==> src/rtl/print_pkg.sv <==
// Shared definitions for the print-job engine: FSM state encoding and the
// full-tank level helper.
package print_pkg;

  typedef enum logic [2:0] {
    ST_IDLE  = 3'd0,
    ST_CHECK = 3'd1,
    ST_PRINT = 3'd2,
    ST_STALL = 3'd3,
    ST_DONE  = 3'd4
  } state_t;

  // Full tank level for a tank of the given width (all ones).
  function automatic int unsigned ink_full(input int unsigned bits);
    return (32'd1 << bits) - 32'd1;
  endfunction

endpackage

==> src/rtl/ink_tank.sv <==
// One ink channel: holds the tank level, refills to full on request and
// drops by one unit when a page consumes from it.
module ink_tank
  import print_pkg::*;
#(
  parameter int INK_BITS = 4
) (
  input  logic                clk,
  input  logic                reset,
  input  logic                refill,
  input  logic                consume,
  output logic [INK_BITS-1:0] level,
  output logic                empty
);

  localparam logic [INK_BITS-1:0] INK_FULL = INK_BITS'(ink_full(INK_BITS));

  logic [INK_BITS-1:0] level_q;
  logic [INK_BITS-1:0] level_d;

  // Next level: refill wins over consume; never wraps below zero.
  always_comb begin
    level_d = level_q;
    if (refill) begin
      level_d = INK_FULL;
    end else if (consume && (level_q != '0)) begin
      level_d = level_q - INK_BITS'(1);
    end
  end

  // Level register, reset to a full tank.
  always_ff @(posedge clk) begin
    if (reset) begin
      level_q <= INK_FULL;
    end else begin
      level_q <= level_d;
    end
  end

  assign level = level_q;
  assign empty = (level_q == '0);

endmodule

==> src/rtl/print_job_engine.sv <==
// Print-job controller. Accepts a job (page count + ink mask) over a
// valid/ready handshake and walks it page by page: CHECK reserves one unit of
// every selected ink, PRINT spends PAGE_CYCLES cycles on the page, STALL waits
// for empty selected tanks to be refilled.
//
// Handshake: a job transfers on a rising edge where job_valid and job_ready
// are both high; job_pages/job_mask are captured on that edge. job_ready
// depends only on state and prendido, never on job_valid.
module print_job_engine
  import print_pkg::*;
#(
  parameter int NUM_INKS    = 4,
  parameter int INK_BITS    = 4,
  parameter int PAGE_BITS   = 3,
  parameter int PAGE_CYCLES = 4
) (
  input  logic                         clk,
  input  logic                         reset,
  input  logic                         prendido,
  input  logic                         job_valid,
  output logic                         job_ready,
  input  logic [PAGE_BITS-1:0]         job_pages,
  input  logic [NUM_INKS-1:0]          job_mask,
  input  logic                         abort,
  input  logic [NUM_INKS-1:0]          refill,
  output logic                         printing,
  output logic                         stalled,
  output logic                         page_done,
  output logic                         job_done,
  output logic [PAGE_BITS-1:0]         pages_left,
  output logic [NUM_INKS-1:0]          ink_empty,
  output logic [NUM_INKS*INK_BITS-1:0] ink_level,
  output logic [2:0]                   state_dbg
);

  localparam int CNT_W = (PAGE_CYCLES > 1) ? $clog2(PAGE_CYCLES) : 1;
  localparam logic [CNT_W-1:0] CNT_LOAD = CNT_W'(PAGE_CYCLES - 1);

  state_t               state_q, state_d;
  logic [CNT_W-1:0]     cnt_q, cnt_d;
  logic [PAGE_BITS-1:0] pages_q, pages_d;
  logic [NUM_INKS-1:0]  mask_q, mask_d;
  logic [NUM_INKS-1:0]  consume;
  logic                 masked_empty;
  logic                 stall_clear;

  // A selected tank is empty right now.
  assign masked_empty = |(mask_q & ink_empty);
  // Every selected tank is nonzero or being refilled on this edge, so the
  // stall can be left without waiting a cycle for the new level to show.
  assign stall_clear  = ((mask_q & ink_empty & ~refill) == '0);

  // State register plus job datapath (page count, cycle counter, mask).
  always_ff @(posedge clk) begin
    if (reset) begin
      state_q <= ST_IDLE;
      cnt_q   <= '0;
      pages_q <= '0;
      mask_q  <= '0;
    end else begin
      state_q <= state_d;
      cnt_q   <= cnt_d;
      pages_q <= pages_d;
      mask_q  <= mask_d;
    end
  end

  // Next-state and datapath update: abort beats the power freeze.
  always_comb begin
    state_d = state_q;
    cnt_d   = cnt_q;
    pages_d = pages_q;
    mask_d  = mask_q;
    consume = '0;
    if (abort && (state_q != ST_IDLE)) begin
      state_d = ST_IDLE;
      pages_d = '0;
      cnt_d   = '0;
    end else if (prendido) begin
      case (state_q)
        ST_IDLE: begin
          if (job_valid) begin
            mask_d  = job_mask;
            pages_d = job_pages;
            if ((job_pages == '0) || (job_mask == '0)) begin
              state_d = ST_DONE;
            end else begin
              state_d = ST_CHECK;
            end
          end
        end
        ST_CHECK: begin
          if (masked_empty) begin
            state_d = ST_STALL;
          end else begin
            consume = mask_q;
            cnt_d   = CNT_LOAD;
            state_d = ST_PRINT;
          end
        end
        ST_PRINT: begin
          if (cnt_q == '0) begin
            pages_d = pages_q - PAGE_BITS'(1);
            state_d = (pages_q == PAGE_BITS'(1)) ? ST_DONE : ST_CHECK;
          end else begin
            cnt_d = cnt_q - CNT_W'(1);
          end
        end
        ST_STALL: begin
          if (stall_clear) begin
            state_d = ST_CHECK;
          end
        end
        ST_DONE: begin
          pages_d = '0;
          state_d = ST_IDLE;
        end
        default: begin
          state_d = ST_IDLE;
        end
      endcase
    end
  end

  // Moore outputs decoded from the (possibly frozen) state.
  always_comb begin
    job_ready  = (state_q == ST_IDLE) && prendido;
    printing   = (state_q == ST_PRINT);
    stalled    = (state_q == ST_STALL);
    page_done  = (state_q == ST_PRINT) && (cnt_q == '0);
    job_done   = (state_q == ST_DONE);
    pages_left = pages_q;
    state_dbg  = state_q;
  end

  for (genvar i = 0; i < NUM_INKS; i++) begin : g_tank
    ink_tank #(
      .INK_BITS(INK_BITS)
    ) u_tank (
      .clk    (clk),
      .reset  (reset),
      .refill (refill[i]),
      .consume(consume[i]),
      .level  (ink_level[i*INK_BITS +: INK_BITS]),
      .empty  (ink_empty[i])
    );
  end

endmodule

==> config.mk <==
export PLATFORM = ihp-sg13g2
export DESIGN_NAME = print_job_engine
export DESIGN_NICKNAME = d
export VERILOG_FILES = /design/src/rtl/print_pkg.sv /design/src/rtl/ink_tank.sv /design/src/rtl/print_job_engine.sv
export SDC_FILE = /design/constraint.sdc
export NUM_CORES = 1
export LEC_CHECK = 0
export BUFFER_PORTS_ARGS = -buffer_cell sg13g2_buf_4
export CAP_MARGIN = 20
export CORE_MARGIN = 20
export CORE_UTILIZATION = 58
export CTS_CLUSTER_SIZE = 6
export DETAILED_ROUTE_END_ITERATION = 10
export GPL_ROUTABILITY_DRIVEN = 0
export PLACE_DENSITY = 0.89
export SLEW_MARGIN = 20
export SYNTH_ARGS = -nofsm -noshare
export SYNTH_HDL_FRONTEND = slang
export SYNTH_SLANG_ARGS = --single-unit
==> constraint.sdc <==
create_clock -name clk -period 2.4 [get_ports clk]
set_clock_uncertainty 0.15 [all_clocks]
set_input_delay 0.36 -clock clk [delete_from_list [all_inputs] [get_ports clk]]
set_output_delay 0.36 -clock clk [all_outputs]
set_load 0.02 [all_outputs]
==> run metrics, run 1 <==
root buffer cell=buf_4; distinct cell type count after synthesis=29; synth warn=1; PD cells=227 mW/mm²; drt drc=0; fin nets=303; Hold Fails Final Rpt=0; Post-Route WL=6.31 mm; Crit. End Element=flip-flop; hpwl dp=5.20 mm; total power=0.916 mW; outcome=finished clean; max-slew violations=0; Max Fclk=585 MHz; hold_buf cts=0; global-route wire length before repair=9.81 mm; HP Class=flip-flop to flip-flop; Vias=1616; Reg-to-Reg Start=g_tank[3].u_tank.level[0]$_SDFFE_PP1P_; CORE AREA=0.00496 mm²; DRT Pass-1 Iters=4; largest net degree at the start of global routing=9; Iter 0 DRT Violations=51; Antenna Cells=0; total CTS buffers=5; worst-case hold path end point=g_tank[1].u_tank.level[3]$_SDFFE_PP1P_; flop-to-flop setup slack=0.69 ns; total track usage=0.0696; Avg Cell Area, Syn=14.9 µm²; Syn-to-layout area delta=29.3%; Slew HR=0.875; Starting Density=0.629; Mapped Area=0.00312 mm²; Period minus WS final=1.71 ns; final cell count without fillers=285; type of origin of the critical path=flip-flop; TNS Setup=0 ns; Final Cycle Share=0.712; die area=0.0128 mm²; CTS clk-pin slew, worst paths=0.05 ns; post-CTS setup buffers=0; post-route cell area=0.00404 mm²; Hold Path Depth=2; routed len/inst=22.1 µm; pins over their fanout limit=0; fillers=223; hold_sp=g_tank[1].u_tank.level[3]$_SDFFE_PP1P_; io pins=47; measured slew at the worst slew-check pin=0.314 ns; Routed Antenna Nets=0; vias in the first global route=1573; CP Max Fanout=8; Max VDD drop=2.47 mV; share of layout cells above drive strength 1=0.200; cts repair resizes=0; Placed Cells=280; CTS sink cnt=28; Pleak=81.5 nW; Worst R2R Path Depth=6; reg2reg end=g_tank[2].u_tank.level[0]$_SDFFE_PP1P_; routed vias/inst=5.67; post-synthesis sequential area ratio=0.440; Syn Inst Count=209; Yosys reg bits=28; crit path DAT=1.63 ns; FF+latch area=0.00137 mm²; CTS tree=done; Critical Setup Path Class=flip-flop to flip-flop; slack of the critical path=0.691 ns; endpoints failing setup=0; setup slack after placement=0.659 ns; clock buffer depth=2; footprint of the multi-input gates=0.00161 mm²; GRT overflow=0; initial antenna violation count=0; DIE WIDTH=113 µm; n_taps=0; RSZ-0062 raised after global routing=false; Die Y-Extent=113 µm; htree depth=2; Core Rows=18; clock latency at the later pin of the worst-skew pair=0.20 ns; Max Cap Viol=0; Buffers on Ports=46; CP required=2.32 ns; Post-DP Area=0.00396 mm²
metal layers:
layer | track usage | up-vias | routed length [µm]
Metal2 | 0.183 | 705 | 3490
Metal5 | 0 | - | 0
Metal4 | 0 | 0 | 115
Metal1 | - | 872 | -
Metal3 | 0.106 | 39 | 2700
flip-flops by register name, indices dropped and copies added, names as in the netlist:
name                 count
cnt_q                    2
g_tank.u_tank.level     16
mask_q                   4
pages_left               3
state_dbg                3
power by group:
part / switching [mW] / internal, mW
Clock: 0.0971 / 0.0772
Combinational: 0.0650 / 0.0596
Sequential: 0.00932 / 0.608
Total: 0.171 / 0.745
stage by stage:
step	util	hold slack [ns]
floorplan	-	0.136
global placement	0.798	0.152
detailed placement	0.798	0.157
CTS	0.813	0.170
global route	0.813	0.185
finish	0.813	0.168
cell usage after synthesis:
library cell	instances	area [µm²]
nand2b_1	17	154
buf_4	1	14.5
and3_1	1	12.7
o21ai_1	26	236
a21o_1	3	38.1
xor2_1	2	29.0
and2_1	2	18.1
nor3_2	1	16.3
or2_1	6	54.4
inv_1	13	70.8
mux2_1	7	127
xnor2_1	1	14.5
nand4_1	2	21.8
or4_1	2	29.0
nor2_1	12	87.1
tiehi	1	7.26
dfrbpq_1	28	1370
nor4_1	4	43.5
buf_1	6	43.5
nor2b_1	15	136
nand3_1	8	72.6
nand3b_1	5	63.5
a21oi_1	8	72.6
nor3_1	12	109
or3_1	3	38.1
nor2_2	1	10.9
nand2_1	15	109
a22oi_1	3	32.5
nor4_2	4	87.1
area by class of cell:
| cell class | instances | area share |
|---|---|---|
| tie cells | 28 | 0.0504 |
| flip-flops and latches | 28 | 0.340 |
| inverters | 13 | 0.0175 |
| repair buffers | 51 | 0.174 |
| multi-input cells | 160 | 0.400 |
| clock buffers | 5 | 0.0180 |
critical path, stage by stage, from the launching register on:
cell and delay [ns]:
dfrbpq_1 0.27, nor4_2 0.11, a22oi_1 0.25, nand4_1 0.36, buf_1 0.23, o21ai_1 0.12, nand3_1 0.10
logic make-up after synthesis:
kind of cell	Yosys count	synth area share
and+or+nand+nor	110	0.341
AOI/OAI and AO/OA	40	0.121
DFF	28	0.440
buffers and inverters	20	0.0413
muxes	7	0.0407
xor gates and xnor gates	3	0.0140
other	1	0.00233
placed cells by master (no fill, tap or decap), types with 12 or more instances in the layout:
master	count
inv_1	13
nor3_1	12
buf_4	51
nor2b_1	15
dfrbpq_1	28
nand2b_1	17
nand2_1	15
o21ai_1	26
nor2_1	12
tiehi	28
worst max-delay path by stage:
stage | start | depth (start not counted) | endpoint | slack (ns)
after floorplan | prendido | 5 | mask_q[3]$_SDFFE_PP0P_ | 1.05
after global placement | prendido | 7 | g_tank[2].u_tank.level[1]$_SDFFE_PP1P_ | 0.76
after detailed placement | prendido | 7 | g_tank[2].u_tank.level[0]$_SDFFE_PP1P_ | 0.66
after CTS | g_tank[3].u_tank.level[0]$_SDFFE_PP1P_ | 6 | g_tank[2].u_tank.level[0]$_SDFFE_PP1P_ | 0.73
after global routing | g_tank[1].u_tank.level[1]$_SDFFE_PP1P_ | 6 | g_tank[2].u_tank.level[0]$_SDFFE_PP1P_ | 0.62
final | g_tank[3].u_tank.level[0]$_SDFFE_PP1P_ | 6 | g_tank[2].u_tank.level[0]$_SDFFE_PP1P_ | 0.69
Power figures use the tool's default switching activity.
==> run 2, diff against run 1 <==
--- a/config.mk
+++ b/config.mk
@@ -5,14 +5,15 @@
 export SDC_FILE = /design/constraint.sdc
 export NUM_CORES = 1
 export LEC_CHECK = 0
+export ABC_AREA = 1
 export BUFFER_PORTS_ARGS = -buffer_cell sg13g2_buf_4
 export CAP_MARGIN = 20
 export CORE_MARGIN = 20
-export CORE_UTILIZATION = 58
+export CORE_UTILIZATION = 49
 export CTS_CLUSTER_SIZE = 6
 export DETAILED_ROUTE_END_ITERATION = 10
 export GPL_ROUTABILITY_DRIVEN = 0
-export PLACE_DENSITY = 0.89
+export PLACE_DENSITY = 0.81
 export SLEW_MARGIN = 20
 export SYNTH_ARGS = -nofsm -noshare
 export SYNTH_HDL_FRONTEND = slang
==> constraint.sdc (replaced) <==
create_clock -name clk -period 1.5 [get_ports clk]
set_clock_uncertainty 0.15 [all_clocks]
set_input_delay 0.225 -clock clk [delete_from_list [all_inputs] [get_ports clk]]
set_output_delay 0.225 -clock clk [all_outputs]
set_load 0.02 [all_outputs]
==> run metrics, run 2 <==
initial antenna violation count=0; Antenna Cells=0; htree depth=2; Die Y-Extent=120 µm; HP Class=input pin to flip-flop; measured slew at the worst slew-check pin=0.255 ns; Starting Density=0.521; hpwl dp=5.13 mm; synth warn=1; CTS sink cnt=28; outcome=finished clean; Pleak=140 nW; pins over their fanout limit=0; total track usage=0.0627; die area=0.0144 mm²; Max VDD drop=4.91 mV; ys flop type=dfrbpq_1; Iter 0 DRT Violations=57; RSZ-0062 raised after global routing=false; Placed Cells=306; slack of the critical path=0.0863 ns; Mapped Area=0.00312 mm²; final cell count without fillers=312; Period minus WS final=1.41 ns; CORE AREA=0.00599 mm²; routed len/inst=19.8 µm; Synth area leaders=dfrbpq_1, nand2_1, nor2_1, inv_1, nand3_1; Buffers on Ports=46; Hold Fails Final Rpt=0; Syn Inst Count=236; DRT Pass-1 Iters=4; Routed Antenna Nets=0; DIE WIDTH=120 µm; clock buffer depth=2; n_taps=0; most common cell after layout, fill and taps aside=buf_4; Core Rows=20; hold_buf cts=0; Commonest cells post-synth=nand2_1, nor2_1, inv_1, dfrbpq_1, nand3_1; most frequent cells in the layout=buf_4, nand2_1, nor2_1; vias in the first global route=1727; share of layout cells above drive strength 1=0.244; PD cells=375 mW/mm²; Slew HR=0.898; Max Fclk=707 MHz; total power=1.53 mW; most frequent cell after synthesis=nand2_1; Final Cycle Share=0.942; area leader, netlist=dfrbpq_1; Crit. End Element=flip-flop; Yosys reg bits=28; routed vias/inst=5.32; TNS Setup=0 ns; global-route wire length before repair=9.96 mm; Critical Setup Path Class=flip-flop to flip-flop; type of origin of the critical path=flip-flop; Vias=1659; post-synthesis sequential area ratio=0.440; CP required=1.44 ns; CTS clk-pin slew, worst paths=0.05 ns; endpoints failing setup=0; max-slew violations=0; max FFs per register=16; total CTS buffers=5; largest net degree at the start of global routing=9; setup slack after placement=0.107 ns; root buffer cell=buf_4; Post-Route WL=6.18 mm; Yosys top cell area share=0.440; clock latency at the later pin of the worst-skew pair=0.20 ns; CTS tree=done; GRT overflow=0; Avg Cell Area, Syn=13.2 µm²; io pins=47; Max Cap Viol=0; final core occ=0.680; distinct cell type count after synthesis=27; CP Max Fanout=8; fin nets=330; drt drc=0; crit path DAT=1.35 ns; Syn-to-layout area delta=30.5%
## run 2: final timing paths
path	start	endpoint	slack, ns	cells after the start
setup / recovery	g_tank[0].u_tank.level[0]$_SDFFE_PP1P_	g_tank[2].u_tank.level[3]$_SDFFE_PP1P_	0.09	8
hold / removal	job_mask[3]	mask_q[3]$_SDFFE_PP0P_	0.06	3
setup reg to reg	g_tank[0].u_tank.level[0]$_SDFFE_PP1P_	g_tank[2].u_tank.level[3]$_SDFFE_PP1P_	0.09	8
hold reg to reg	g_tank[3].u_tank.level[3]$_SDFFE_PP1P_	g_tank[3].u_tank.level[3]$_SDFFE_PP1P_	0.16	2
## run 2: final cells by class
| class | count | area (µm²) |
|---|---|---|
| Timing Repair Buffer | 51 | 744 |
| Clock buffer | 5 | 72.6 |
| Fill cell | 321 | 1910 |
| Multi-Input combinational cell | 165 | 1480 |
| Tie cell | 28 | 203 |
| Inverter | 35 | 205 |
| Sequential cell | 28 | 1370 |
## run 2: layer usage
metal   share of wire  global-route usage  vias to the layer above  routed length (µm)
Metal5              0                   0                        -                   0
Metal3           0.47               0.104                       24                2900
Metal4          0.015                   0                        0                  93
Metal2           0.52               0.153                      734                3190
Metal1              -                   -                      901                   -
## run 2: kinds of logic after synthesis
group / Yosys count / share of synthesized area
xor+xnor: 5 / 0.0233
flops: 28 / 0.440
simple gates: 135 / 0.373
compound gates: 25 / 0.0767
other cells: 1 / 0.00233
buf+inv: 42 / 0.0849
## run 2: worst max-delay path, stage by stage, from the launching register on
cell and delay (ns):
dfrbpq_1 0.23, nor2_2 0.08, nand3_1 0.09, nor2_1 0.09, nor3_2 0.19, buf_8 0.13, nand3_1 0.16, o21ai_1 0.13
nand2_1 0.06
## run 2: report_power, final
part | switching [mW] | total [mW] | internal, mW
clock | 0.156 | 0.279 | 0.123
combinational | 0.135 | 0.234 | 0.0991
sequential | 0.0255 | 1.01 | 0.989
total | 0.316 | 1.53 | 1.21
## run 2: what timing repair did
item,in CTS,in global routing
setup endpoints to repair,0,11
setup buffers,0,1
resized for setup,0,3
## run 2: stage by stage
step / area, µm² / hold WS, ns
after global placement: 3970 / 0.146
after floorplan: 3320 / 0.135
after CTS: 4040 / 0.0565
final: 4070 / 0.0636
after detailed placement: 3970 / 0.152
after global routing: 4070 / 0.0583
==> run 3, diff against run 2 <==
--- a/config.mk
+++ b/config.mk
@@ -13,6 +13,7 @@
 export CTS_CLUSTER_SIZE = 6
 export DETAILED_ROUTE_END_ITERATION = 10
 export GPL_ROUTABILITY_DRIVEN = 0
+export MAX_ROUTING_LAYER = Metal4
 export PLACE_DENSITY = 0.81
 export SLEW_MARGIN = 20
 export SYNTH_ARGS = -nofsm -noshare
==> run metrics, run 3 (synthesis gave the netlist of run 2 again) <==
htree depth=2; Max Cap Viol=0; max FFs per register=16; Antenna Cells=0; CTS clk-pin slew, worst paths=0.05 ns; Iter 0 DRT Violations=52; hold_sp=job_mask[3]; flop-to-flop setup slack=0.09 ns; Core Rows=20; FF+latch area=0.00137 mm²; Metal3 WL post-DR=2.87 mm; n_taps=0; global-route wire length before repair=9.98 mm; DIE WIDTH=120 µm; initial antenna violation count=0; Critical Setup Path Class=flip-flop to flip-flop; CP required=1.44 ns; final cell count without fillers=312; Slew HR=0.897; Syn-to-layout area delta=30.5%; die area=0.0144 mm²; PD cells=375 mW/mm²; Post-Route WL=6.15 mm; Metal4 wire len=103 µm; crit path DAT=1.34 ns; CTS sink cnt=28; total CTS buffers=5; Die Y-Extent=120 µm; io pins=47; type of origin of the critical path=flip-flop; hold_buf cts=0; setup slack after placement=0.107 ns; Max VDD drop=4.91 mV; footprint of the multi-input gates=0.00148 mm²; routed len/inst=19.7 µm; fillers=321; Max Fclk=710 MHz; CTS tree=done; WL Metal2=3.18 mm; root buffer cell=buf_4; most common cell after layout, fill and taps aside=buf_4; Reg-to-Reg Start=g_tank[0].u_tank.level[0]$_SDFFE_PP1P_; share of layout cells above drive strength 1=0.244; Placed Cells=306; HP Class=input pin to flip-flop; max-slew violations=0; GRT overflow=0; vias in the first global route=1745; Buffers on Ports=46; clock buffer depth=2; endpoints failing setup=0; most frequent cells in the layout=buf_4, nand2_1, nor2_1; fin nets=330; reg2reg end=g_tank[2].u_tank.level[3]$_SDFFE_PP1P_; Worst R2R Path Depth=8; Pleak=140 nW; TNS Setup=0 ns; Vias=1640; total track usage=0.0875; RSZ-0062 raised after global routing=false; final core occ=0.680; DRT Pass-1 Iters=4; largest net degree at the start of global routing=9; Final Cycle Share=0.938; pins over their fanout limit=0; Hold Fails Final Rpt=0; CORE AREA=0.00599 mm²; slack of the critical path=0.0925 ns; clock latency at the later pin of the worst-skew pair=0.20 ns; hpwl dp=5.13 mm; Hold Path Depth=3; Starting Density=0.521; CP Max Fanout=8; Crit. End Element=flip-flop; Period minus WS final=1.41 ns; routed vias/inst=5.26; measured slew at the worst slew-check pin=0.259 ns; Routed Antenna Nets=0; outcome=finished clean; drt drc=0; worst-case hold path end point=mask_q[3]$_SDFFE_PP0P_
run 3: cell counts in the layout (fill, tap and decap cells not counted):
Identical to the previous run, type by type.
run 3: final cells by class:
type | count | share of cell area
Tie cell | 28 | 0.0499
Timing Repair Buffer | 51 | 0.183
Sequential cell | 28 | 0.337
Multi-Input combinational cell | 165 | 0.363
Clock buffer | 5 | 0.0178
Inverter | 35 | 0.0503
run 3: worst max path at each step:
stage / startpoint / endpoint / slack, ns / cells after the start
CTS: g_tank[0].u_tank.level[0]$_SDFFE_PP1P_ / g_tank[2].u_tank.level[3]$_SDFFE_PP1P_ / 0.05 / 8
global route: g_tank[1].u_tank.level[0]$_SDFFE_PP1P_ / g_tank[2].u_tank.level[3]$_SDFFE_PP1P_ / 0.002 / 8
detailed placement: state_dbg[0]$_SDFFE_PP0P_ / g_tank[1].u_tank.level[1]$_SDFFE_PP1P_ / 0.11 / 7
global placement: g_tank[0].u_tank.level[0]$_SDFFE_PP1P_ / g_tank[2].u_tank.level[3]$_SDFFE_PP1P_ / 0.13 / 8
floorplan: state_dbg[0]$_SDFFE_PP0P_ / mask_q[0]$_SDFFE_PP0P_ / 0.22 / 9
finish: g_tank[0].u_tank.level[0]$_SDFFE_PP1P_ / g_tank[2].u_tank.level[3]$_SDFFE_PP1P_ / 0.09 / 8
run 3: metrics by stage:
stage | power (mW) | hold slack, ns | area (µm²)
2_1_floorplan | 1.16 | 0.135 | 3320
3_5_place_dp | 1.26 | 0.152 | 3970
4_1_cts | 1.54 | 0.0565 | 4040
6_report | 1.53 | 0.0642 | 4070
3_3_place_gp | 1.26 | 0.146 | 3970
5_1_grt | 1.59 | 0.0583 | 4070
run 3: metal layers:
metal / GRT usage / vias to the layer above / part of all wire
Metal1: - / 904 / -
Metal2: 0.153 / 710 / 0.52
Metal3: 0.104 / 26 / 0.47
Metal4: 0 / 0 / 0.017
Metal5: - / - / 0
run 3: critical path, stage by stage (launching register included):
cell and delay (ns):
dfrbpq_1 0.23, nor2_2 0.08, nand3_1 0.09, nor2_1 0.08, nor3_2 0.19, buf_8 0.13
nand3_1 0.16, o21ai_1 0.13, nand2_1 0.06
run 3: where the power goes:
part / switching [mW] / internal [mW]
Clock: 0.154 / 0.123
Sequential: 0.0252 / 0.989
Combinational: 0.135 / 0.0991
Total: 0.314 / 1.21
run 3: what timing repair did:
action	4_1_cts	5_1_grt
hold endpoints to repair	0	0
endpoints found under the setup margin	0	11
setup buffers	0	1
resized for setup	0	3
